File: src/rtl/mem_port_arbiter.sv
// Two-port arbiter in front of the single-port Memoria: CPU on port 0, loader/debug DMA on port 1.
// Serialises accesses over a fixed read latency and returns a one-cycle registered ack per transaction.
module mem_port_arbiter #(
    parameter int ADDR_W  = 32,
    parameter int DATA_W  = 32,
    parameter int MEM_LAT = 1
) (
    input  logic              Clk,
    input  logic              Reset,
    input  logic              cpu_req,
    input  logic              cpu_wr,
    input  logic [ADDR_W-1:0] cpu_addr,
    input  logic [DATA_W-1:0] cpu_wdata,
    output logic              cpu_ack,
    output logic [DATA_W-1:0] cpu_rdata,
    output logic              cpu_stall,
    input  logic              ldr_req,
    input  logic              ldr_wr,
    input  logic [ADDR_W-1:0] ldr_addr,
    input  logic [DATA_W-1:0] ldr_wdata,
    input  logic              ldr_lock,
    output logic              ldr_ack,
    output logic [DATA_W-1:0] ldr_rdata,
    output logic [ADDR_W-1:0] mem_addr,
    output logic              mem_wr,
    output logic [DATA_W-1:0] mem_wdata,
    input  logic [DATA_W-1:0] mem_rdata,
    output logic              grant,
    output logic              busy
);
    typedef enum logic [1:0] {IDLE, ACCESS, RESP} state_t;

    localparam logic [2:0] CNT_INIT = 3'(MEM_LAT);

    state_t     state, state_nxt;
    logic [2:0] cnt;
    logic       last_grant;
    logic       any_req;
    logic       pick_ldr;

    assign any_req = cpu_req | ldr_req;
    // Lock wins outright; on a tie the port that was not served last goes next.
    assign pick_ldr  = ldr_req & (ldr_lock | ~cpu_req | ~last_grant);
    assign cpu_stall = cpu_req & ~cpu_ack;
    assign busy      = (state != IDLE);

    always_ff @(posedge Clk or posedge Reset) begin
        if (Reset) state <= IDLE;
        else       state <= state_nxt;
    end

    always_comb begin
        state_nxt = state;
        case (state)
            IDLE:    if (any_req) state_nxt = ACCESS;
            ACCESS:  if (cnt == 3'd1) state_nxt = RESP;
            RESP:    state_nxt = IDLE;
            default: state_nxt = IDLE;
        endcase
    end

    always_ff @(posedge Clk or posedge Reset) begin
        if (Reset) begin
            mem_addr   <= '0;
            mem_wr     <= 1'b0;
            mem_wdata  <= '0;
            grant      <= 1'b0;
            last_grant <= 1'b1;
            cnt        <= '0;
            cpu_ack    <= 1'b0;
            ldr_ack    <= 1'b0;
            cpu_rdata  <= '0;
            ldr_rdata  <= '0;
        end else begin
            cpu_ack <= 1'b0;
            ldr_ack <= 1'b0;
            case (state)
                IDLE: begin
                    if (any_req) begin
                        grant     <= pick_ldr;
                        mem_addr  <= pick_ldr ? ldr_addr  : cpu_addr;
                        mem_wdata <= pick_ldr ? ldr_wdata : cpu_wdata;
                        mem_wr    <= pick_ldr ? ldr_wr    : cpu_wr;
                        cnt       <= CNT_INIT;
                    end else begin
                        mem_wr <= 1'b0;
                    end
                end
                ACCESS: begin
                    cnt <= cnt - 3'd1;
                    if (cnt == 3'd1) begin
                        // mem_wr still carries the transaction direction on this last ACCESS cycle
                        mem_wr <= 1'b0;
                        if (grant) ldr_ack <= 1'b1;
                        else       cpu_ack <= 1'b1;
                        if (!mem_wr) begin
                            if (grant) ldr_rdata <= mem_rdata;
                            else       cpu_rdata <= mem_rdata;
                        end
                    end
                end
                RESP:    last_grant <= grant;
                default: ;
            endcase
        end
    end
endmodule

File: config.mk
export PLATFORM = asap7
export DESIGN_NAME = mem_port_arbiter
export DESIGN_NICKNAME = d
export VERILOG_FILES = /design/src/rtl/mem_port_arbiter.sv
export SDC_FILE = /design/constraint.sdc
export NUM_CORES = 1
export LEC_CHECK = 0
export ABC_AREA = 0
export BUFFER_PORTS_ARGS = -buffer_cell BUFx2_ASAP7_75t_R
export CORE_ASPECT_RATIO = 0.7
export CORE_MARGIN = 1
export CORE_UTILIZATION = 52
export CORNER = BC
export CTS_BUF_LIST = BUFx4_ASAP7_75t_R
export DETAILED_ROUTE_END_ITERATION = 10
export PLACE_DENSITY = 0.87
export SLEW_MARGIN = 20
export SYNTH_ARGS = -nofsm -noshare
export SYNTH_HDL_FRONTEND = slang
export SYNTH_SLANG_ARGS = --single-unit
File: constraint.sdc
# times in ps, capacitances in fF
create_clock -name Clk -period 695 [get_ports Clk]
set_clock_uncertainty 20 [all_clocks]
set_input_delay 208.5 -clock Clk [delete_from_list [all_inputs] [get_ports Clk]]
set_output_delay 208.5 -clock Clk [all_outputs]
set_load 1 [all_outputs]
# == After elaboration in Yosys (flattened, before gate mapping) ==
# Cells that the tools add are included.
# word_totals
register_bits,138
# classes
add_sub_neg,1
n_reduce_logical,9
mux,17
n_bitwise,10
n_eq_ne,5
# ops
operator,n
32-bit two-way mux,2
1-bit two-way mux,9
2-bit AND reduction,4
4-bit AND reduction,2
3-bit case mux with 2 select lines,1
1-bit inverter,5
2-bit two-way mux,2
"2-bit inequality test, second input constant",2
2-bit case mux with 2 select lines,1
2-bit nonzero test,2
"3-bit by 1-bit equality test with 1-bit output, second input constant",1
3-bit two-way mux,1
1-bit bitwise OR,3
"3-bit by 1-bit subtractor with 3-bit output, second input constant",1
1-bit bitwise AND,2
"2-bit by 1-bit equality test with 1-bit output, second input constant",1
"2-bit equality test, second input constant",1
2-bit zero test,1
1-bit case mux with 2 select lines,1

# == Depth between registers and ports, before layout ==
# Gate-level depths: netlist of run 1.
# logic_depth
depth_word,7
depth_mapped,7
depth_no_buf,4

# == Worst setup path before layout of run 1 ==
# No wires, ideal clock.
# synth_timing
path_kind,input to output
startpoint,input port cpu_req
endpoint,output port cpu_stall
arrival_time_ps,220.8
n_path_buf,0
slack_ps,245.7
path_stages,1
cell_sequence,AND2x2
# synth_between
elab_chain_len,1
# synth_rtl
item,line,source
start: declaration,10,"input logic cpu_req,"
1-bit bitwise AND,44,assign cpu_stall = cpu_req & ~cpu_ack;
end: declaration,16,"output logic cpu_stall,"
# Every way passes these cells.

# == Worst setup path after layout of run 1 ==
# Ends and elaborated chain as after synthesis.

==> results of run 1 <==
## critical path, cell delays in order
cell and delay [ps]:
BUFx2 16, AND2x2 16, BUFx2 13
## registers in the layout (all words and copies together) (netlist names)
name and flops:
mem_wr 1, ldr_rdata 32, cnt 3, cpu_ack 1, state 2, last_grant 1, grant 1, mem_wdata 32
ldr_ack 1, mem_addr 32, cpu_rdata 32
## power breakdown
part	total (mW)	leakage, nW	internal, mW	switching, mW
combinational	0.805	40.8	0.427	0.378
sequential	0.586	16.8	0.534	0.0522
clock	0.182	2.00	0.0678	0.114
## synth_stat cells
cell type | instances | area (um2)
AND2x2 | 7 | 0.612
AND3x1 | 2 | 0.175
AND4x1 | 1 | 0.102
AND5x1 | 1 | 0.117
AO21x1 | 35 | 3.06
AO21x2 | 1 | 0.102
AO221x1 | 1 | 0.146
AO31x2 | 1 | 0.233
AO32x1 | 1 | 0.117
AOI21x1 | 1 | 0.117
BUFx2 | 44 | 3.21
BUFx3 | 9 | 0.787
BUFx6f | 2 | 0.292
DFFASRHQNx1 | 138 | 52.3
INVx1 | 143 | 6.25
NAND2x1 | 2 | 0.175
NAND2x2 | 1 | 0.146
NOR2x1 | 1 | 0.0875
OA211x2 | 65 | 7.58
OA21x2 | 65 | 6.63
OA31x2 | 1 | 0.219
OAI21x1 | 2 | 0.233
OR3x1 | 162 | 14.2
OR5x1 | 1 | 0.117
TIEHIx1 | 1 | 0.0437
XNOR2x2 | 1 | 0.160
## worst max path at each step
stage,from,end,slack (ps),cells after the start
floorplan,Reset,last_grant,108,1
global placement,cpu_req,cpu_stall,211,3
detailed placement,cpu_req,cpu_stall,211,3
CTS,cpu_req,cpu_stall,211,3
global route,cpu_req,cpu_stall,210,3
finish,cpu_req,cpu_stall,211,3
## final cells by class
type                            count  share of cell area
Timing Repair Buffer              306               0.181
Sequential cell                   138               0.411
Clock buffer                       17              0.0136
Clock inverter                     14             0.00814
Tap cell                           84              0.0193
Tie cell                          138              0.0475
Multi-Input combinational cell    352               0.270
Inverter                          143              0.0494
## routing by layer
metal	GRT usage	wire length [um]	up-vias
M7	0	0	-
M6	0	0	0
M5	0.0552	177	0
M4	0.0621	447	186
M3	0.214	1080	795
M2	0.277	827	4272
M1	-	-	2970
## cells by family after synthesis
group	Yosys count
flops	138
other cells	1
simple gates	178
xor+xnor	1
compound gates	173
buf+inv	198
==> impl_metrics.env, run 1 <==
export IMPL_status="complete, no violations"
export IMPL_final_core_util=0.687
export IMPL_fp_dieArea_um2=246
export IMPL_crit_fanout=5
export IMPL_grt_max_degree=95
export IMPL_path_clk_slew_ps=18
export IMPL_worstReg2RegEnd="ldr_rdata[9]"
export IMPL_report_final_slew_viol_count=0
export IMPL_yosys_warnings=1
export IMPL_fp_dieH_um=13.4
export IMPL_hold_viol=0
export IMPL_drt_iter0_drc=217
export IMPL_area_growth_pct=30.8
export IMPL_place_area_um2=124
export IMPL_clk_latency_ps=54
export IMPL_r2r_setup_slack_ps=294
export IMPL_cp_required_ps=467
export IMPL_final_layout_size_suffix_gt1_frac=0.433
export IMPL_synthSimpleGateAreaFrac=0.162
export IMPL_n_fill_cell=996
export IMPL_grt_overflow_total=0
export IMPL_coreArea_um2=185
export IMPL_vias_per_cell=6.90
export IMPL_fin_tns_setup_ps=0
export IMPL_fmax_ghz=2.07
export IMPL_cts_resized=0
export IMPL_nNetsFinal=1263
export IMPL_irDropWorstVdd_mv=5.90
export IMPL_worstHoldEndpoint="ldr_rdata[17]"
export IMPL_wl_per_cell_um=2.12
export IMPL_postCtsSetupBuffers=0
export IMPL_synth_compound_area_frac=0.190
export IMPL_period_needed_ps=484
export IMPL_min_path_cells=2
export IMPL_crit_path_start_kind="input port"
export IMPL_grt_pass1_vias=7692
export IMPL_cts_tree="done"
export IMPL_drv_cap=0
export IMPL_arrival_ps=255
export IMPL_synthesis_area_um2=97.2
export IMPL_synthDistinctLibCells=26
export IMPL_power_density_nw_per_um2=12400
export IMPL_avgSynthCellArea_um2=0.141
export IMPL_initial_utilization=0.526
export IMPL_vias=8223
export IMPL_setup_violations=0
export IMPL_setup_ws_ps=211
export IMPL_hp_start="ldr_rdata[17]"
export IMPL_power_mw=1.57
export IMPL_design_area_um2=127
export IMPL_wl_um=2530
export IMPL_dp_slack_ps=211
export IMPL_dp_hpwl_um=1800
export IMPL_ctsLongestPathBuffers=2
export IMPL_place_inst=1159
export IMPL_multi_input_area_um2=34.3
export IMPL_hold_path_class="flop to flop"
export IMPL_antenna_left=0
export IMPL_synth_seq_cells=138
export IMPL_grt_pass1_wl_um=3870
export IMPL_synth_fa_ha_area_frac=0
export IMPL_r2r_start="state[1]"
export IMPL_final_common_cell="BUFx2"
export IMPL_path_class="input port to primary output"
export IMPL_port_buffers=300
export IMPL_r2r_cells=4
export IMPL_cts_sinks=138
export IMPL_row_count=42
export IMPL_io_pins=301
export IMPL_track_usage=0.122
export IMPL_synth_comb_area_leader="compound AO/OA/AOI/OAI gates"
export IMPL_clock_tree_root_cell="BUFx4"
export IMPL_instances_no_fill=1192
export IMPL_finalWeightedCongestion=0.584
export IMPL_dr_pass1_iters=4
export IMPL_fin_crit_sh=0.696
export IMPL_seq_area_um2=52.3
export IMPL_cts_htree_levels=4
export IMPL_worst_pin_slew_ps=210
export IMPL_layout_common_cells="BUFx2 (300), OR3x1 (162), INVx1 (142)"
export IMPL_slew_headroom=0.343
export IMPL_crit_path_end_kind="primary output"
export IMPL_cts_buffers=17
export IMPL_whs_ps=29.0
export IMPL_die_w_um=18.3
export IMPL_ys_seq_area_frac=0.538
export IMPL_syn_inst=689
export IMPL_rsz0062_at_grt="no"
export IMPL_synthXorXnorAreaFrac=0.00165
export IMPL_antenna_cells=0
export IMPL_drc=0
export IMPL_leakage_nw=59.6
export IMPL_cts_hold_buffers=0
Power figures use the tool's default switching activity.
==> run 2, diff against run 1 <==
ABC_AREA = 1   (was 0)
CORE_UTILIZATION = 53   (was 52)
PLACE_DENSITY = 0.86   (was 0.87)
clock period = 490 ps   (was 695 ps; I/O delays follow)
==> impl_metrics.env, run 2 <==
export IMPL_critPathTopFamily="buffers and inverters"
export IMPL_final_common_cell="BUFx2"
export IMPL_ctsLongestPathBuffers=2
export IMPL_nNetsFinal=1326
export IMPL_power_density_nw_per_um2=17500
export IMPL_cts_sinks=138
export IMPL_avgSynthCellArea_um2=0.153
export IMPL_ys_top_cells_by_area="DFFASRHQNx1 (46%), NOR2x1 (9.2%), NOR3x1 (8.9%), OAI22x1 (8.3%), AOI21x1 (6.7%)"
export IMPL_dp_hpwl_um=1940
export IMPL_crit_path_end_kind="primary output"
export IMPL_path_clk_slew_ps=17
export IMPL_synth_top_area_cell="DFFASRHQNx1"
export IMPL_final_core_util=0.678
export IMPL_row_count=45
export IMPL_synthDistinctLibCells=26
export IMPL_antenna_cells=0
export IMPL_clk_latency_ps=55
export IMPL_cts_htree_levels=4
export IMPL_coreArea_um2=213
export IMPL_multi_input_area_um2=50.8
export IMPL_n_fill_cell=1134
export IMPL_cts_tree="done"
export IMPL_finalWeightedCongestion=0.586
export IMPL_seq_area_um2=52.3
export IMPL_grt_pass1_wl_um=4090
export IMPL_worst_pin_slew_ps=242
export IMPL_cts_buffers=17
export IMPL_cts_hold_buffers=0
export IMPL_drc=0
export IMPL_critPathBufInv=2
export IMPL_crit_path_start_kind="input port"
export IMPL_antenna_left=0
export IMPL_fmax_ghz=2.80
export IMPL_wl_per_cell_um=2.05
export IMPL_die_w_um=19.6
export IMPL_grt_overflow_total=0
export IMPL_area_growth_pct=25.9
export IMPL_port_buffers=300
export IMPL_rsz0062_at_grt="no"
export IMPL_yosys_top_cells_count="DFFASRHQNx1 (138), INVx1 (135), NOR2x1 (121)"
export IMPL_io_pins=301
export IMPL_setup_violations=0
export IMPL_fin_tns_setup_ps=0
export IMPL_layout_common_cells="BUFx2 (300), DFFASRHQNx1 (138), TIEHIx1 (138)"
export IMPL_leakage_nw=58.6
export IMPL_clock_tree_root_cell="BUFx4"
export IMPL_period_needed_ps=357
export IMPL_synth_seq_cells=138
export IMPL_wl_um=2590
export IMPL_yosys_warnings=1
export IMPL_cts_resized=0
export IMPL_final_layout_size_suffix_gt1_frac=0.319
export IMPL_hold_path_class="flop to flop"
export IMPL_irDropWorstVdd_mv=5.07
export IMPL_crit_top_cell="BUFx2"
export IMPL_synthArstFlopShare=1.00
export IMPL_post_synth_top_count_cell="DFFASRHQNx1"
export IMPL_report_final_slew_viol_count=0
export IMPL_grt_max_degree=67
export IMPL_vias=8470
export IMPL_syn_inst=749
export IMPL_ys_seq_area_frac=0.456
export IMPL_postCtsSetupBuffers=0
export IMPL_fp_dieH_um=14.3
export IMPL_path_class="input port to primary output"
export IMPL_cp_slowest_stage_delay_ps=15
export IMPL_hold_viol=0
export IMPL_arrival_ps=190
export IMPL_synthesis_area_um2=115
export IMPL_fp_dieArea_um2=281
export IMPL_cp_required_ps=323
export IMPL_drt_iter0_drc=190
export IMPL_slew_headroom=0.243
export IMPL_fin_crit_sh=0.728
export IMPL_initial_utilization=0.539
export IMPL_ys_flop_type="DFFASRHQNx1"
export IMPL_status="complete, no violations"
export IMPL_crit_path_top_delay_cell="AND2x2"
export IMPL_critical_path_cell_chain="BUFx2 -> AND2x2 -> BUFx2"
export IMPL_yosysTopAreaCellShare=0.456
export IMPL_vias_per_cell=6.72
export IMPL_crit_fanout=3
export IMPL_grt_pass1_vias=8217
export IMPL_drv_cap=0
export IMPL_dr_pass1_iters=3
export IMPL_track_usage=0.113
-- run 2: cell types whose count changed after synthesis, sizes merged, moves of 65 or more --
| cell | change |
|---|---|
| AOI21 | +65 |
| NOR2 | +135 |
| NOR3 | +66 |
| OA211 | -65 |
| OAI22 | +65 |
| OR3 | -162 |
-- run 2: kinds of logic after synthesis --
kind of cell,after synthesis,share of synthesized area
simple gates,211,0.219
other cells,1,0.000381
buf+inv,194,0.102
flops,138,0.456
compound gates,205,0.223
-- run 2: stage by stage --
stage	area (um2)	power, mW	hold slack [ps]	worst slack [ps]	instances
finish	145	2.54	19.4	133	1261
global route	145	2.62	19.9	132	1261
CTS	145	2.54	19.4	133	1261
detailed placement	141	2.26	19.0	133	1230
global placement	141	2.24	18.7	134	1230
floorplan	121	1.94	17.9	141	886
-- run 2: routing by layer --
layer,GRT usage,vias to the layer above,wire (um)
M1,-,3079,-
M2,0.253,4479,876
M3,0.206,721,1170
M4,0.0549,189,376
M5,0.0474,2,171
M6,0,0,0
M7,0,-,0
-- run 2: power by group --
part	switching (mW)	internal [mW]
clock network	0.173	0.109
logic	0.802	0.556
registers	0.137	0.759
-- run 2: worst paths after layout --
kind,startpoint,endpoint,slack (ps),cells past startpoint
min,mem_wdata[27],mem_wdata[27],19,1
max reg2reg,state[0],cpu_rdata[12],207,4
max in group asynchronous,Reset,cpu_rdata[12],266,3
min reg2reg,mem_wdata[27],mem_wdata[27],19,1
min in group asynchronous,Reset,cpu_rdata[19],87,2
max,cpu_req,cpu_stall,133,3
-- run 2: area by class of cell --
cell class,instances,area share
Sequential cell,138,0.362
Tie cell,138,0.0418
Tap cell,90,0.0182
Clock inverter,12,0.0105
Multi-Input combinational cell,416,0.352
Timing Repair Buffer,310,0.160
Clock buffer,19,0.0134
Inverter,138,0.0430
==> run 3, diff against run 2 <==
ABC_AREA = 0   (was 1)
CORE_UTILIZATION = 52   (was 53)
PLACE_DENSITY = 0.87   (was 0.86)
clock period = 332 ps   (was 490 ps; I/O delays follow)
==> impl_metrics.env, run 3 (synthesized netlist as in run 1, its figures left out) <==
export IMPL_status="complete, no violations"
export IMPL_p_int_mw=2.18
export IMPL_nNetsFinal=1277
export IMPL_vias_per_cell=7.03
export IMPL_crit_path_top_delay_cell="DFFASRHQNx1"
export IMPL_hp_start="ldr_rdata[28]"
export IMPL_fp_dieH_um=13.4
export IMPL_vias=8489
export IMPL_cts_resized=0
export IMPL_initial_utilization=0.526
export IMPL_dr_pass1_iters=4
export IMPL_coreArea_um2=185
export IMPL_grt_pass1_vias=7658
export IMPL_grt_max_degree=89
export IMPL_fin_tns_setup_ps=0
export IMPL_cts_hold_buffers=0
export IMPL_drt_iter0_drc=251
export IMPL_worst_pin_slew_ps=193
export IMPL_m2_length_um=867
export IMPL_wl_per_cell_um=2.16
export IMPL_r2r_setup_slack_ps=65
export IMPL_critical_path_cell_chain="NAND2x2 -> BUFx2"
export IMPL_irDropWorstVdd_mv=13.7
export IMPL_wl_m3_um=1100
export IMPL_min_path_cells=2
export IMPL_path_class="flop to primary output"
export IMPL_area_growth_pct=32.0
export IMPL_period_needed_ps=279
export IMPL_path_clk_slew_ps=19
export IMPL_clockPowerShare=0.120
export IMPL_wl_um=2600
export IMPL_ctsLongestPathBuffers=2
export IMPL_cts_htree_levels=4
export IMPL_rsz0062_at_grt="no"
export IMPL_r2r_cells=4
export IMPL_hold_viol=0
export IMPL_combPwrFrac=0.510
export IMPL_antenna_left=0
export IMPL_arrival_ps=160
export IMPL_worstHoldEndpoint="ldr_rdata[28]"
export IMPL_hold_path_class="flop to flop"
export IMPL_crit_path_start_kind="flop"
export IMPL_dr_wl_m4_um=479
export IMPL_track_usage=0.128
export IMPL_layout_common_cells="BUFx2 (300), OR3x1 (162), INVx1 (142)"
export IMPL_antenna_cells=0
export IMPL_leakage_nw=60.5
export IMPL_postCtsSetupBuffers=0
export IMPL_fp_dieArea_um2=246
export IMPL_port_buffers=300
export IMPL_r2r_start="state[0]"
export IMPL_io_pins=301
export IMPL_power_density_nw_per_um2=25900
export IMPL_clock_tree_root_cell="BUFx4"
export IMPL_dp_hpwl_um=1960
export IMPL_cts_sinks=138
export IMPL_crit_fanout=10
export IMPL_clk_latency_ps=55
export IMPL_p_switching_mw=1.15
export IMPL_setup_violations=0
export IMPL_cp_required_ps=212
export IMPL_fmax_ghz=3.58
export IMPL_fin_crit_sh=0.842
export IMPL_final_layout_size_suffix_gt1_frac=0.441
export IMPL_crit_path_end_kind="primary output"
export IMPL_power_mw=3.33
export IMPL_p_seq_frac=0.370
export IMPL_cts_buffers=17
export IMPL_worstReg2RegEnd="cpu_rdata[6]"
export IMPL_report_final_slew_viol_count=0
export IMPL_die_w_um=18.3
export IMPL_drc=0
export IMPL_cp_slowest_stage_delay_ps=69
export IMPL_drv_cap=0
export IMPL_cts_tree="done"
export IMPL_slew_headroom=0.397
export IMPL_final_common_cell="BUFx2"
export IMPL_grt_overflow_total=0
export IMPL_row_count=42
export IMPL_finalWeightedCongestion=0.579
export IMPL_switching_share=0.346
export IMPL_grt_pass1_wl_um=4020
[run 3: cell type report]
class / instances / area, um2
multi-input combinational: 352 / 34.3
inverter: 143 / 6.28
sequential: 138 / 52.3
tap: 84 / 2.45
tie: 138 / 6.04
fill: 986 / 56.6
timing repair buffer: 320 / 24.0
clock buffer: 20 / 2.04
clock inverter: 12 / 0.933
[run 3: through the flow]
stage	util	instance area [um2]	instances	setup slack, ps	hold slack (ps)
2_1_floorplan	-	103	826	30.3	30.1
3_3_place_gp	0.678	125	1175	53.2	28.7
3_5_place_dp	0.678	125	1175	50.8	28.9
4_1_cts	0.694	128	1207	52.0	29.4
5_1_grt	0.694	128	1207	45.1	30.6
6_report	0.694	128	1207	52.6	29.1
[run 3: routing by layer]
metal  vias up  track usage
M7           -            0
M6           0            0
M5           2       0.0461
M4         195       0.0618
M3         951        0.223
M2        4342        0.307
M1        2999            -
[run 3: power by group through the flow]
stage	Sequential [mW]	Clock, mW	Combinational (mW)
5_1_grt	1.24	0.424	1.78
2_1_floorplan	1.24	0	1.22
6_report	1.23	0.400	1.70
4_1_cts	1.23	0.404	1.70
3_5_place_dp	1.25	0	1.69
3_3_place_gp	1.24	0	1.68
[run 3: worst max-delay path by stage]
stage	startpoint	endpoint	slack (ps)
5_1_grt	state[1]	busy	45
3_5_place_dp	cpu_req	mem_addr[3]	51
4_1_cts	mem_wr	mem_wr	52
2_1_floorplan	Reset	last_grant	30
6_report	state[1]	busy	53
3_3_place_gp	cpu_req	mem_addr[0]	53
[run 3: critical path: cells and delay by family (launching register included)]
family                 cells  cell delay, ps
and+or+nand+nor            1              16
buffers and inverters      1              17
DFF                        1              69
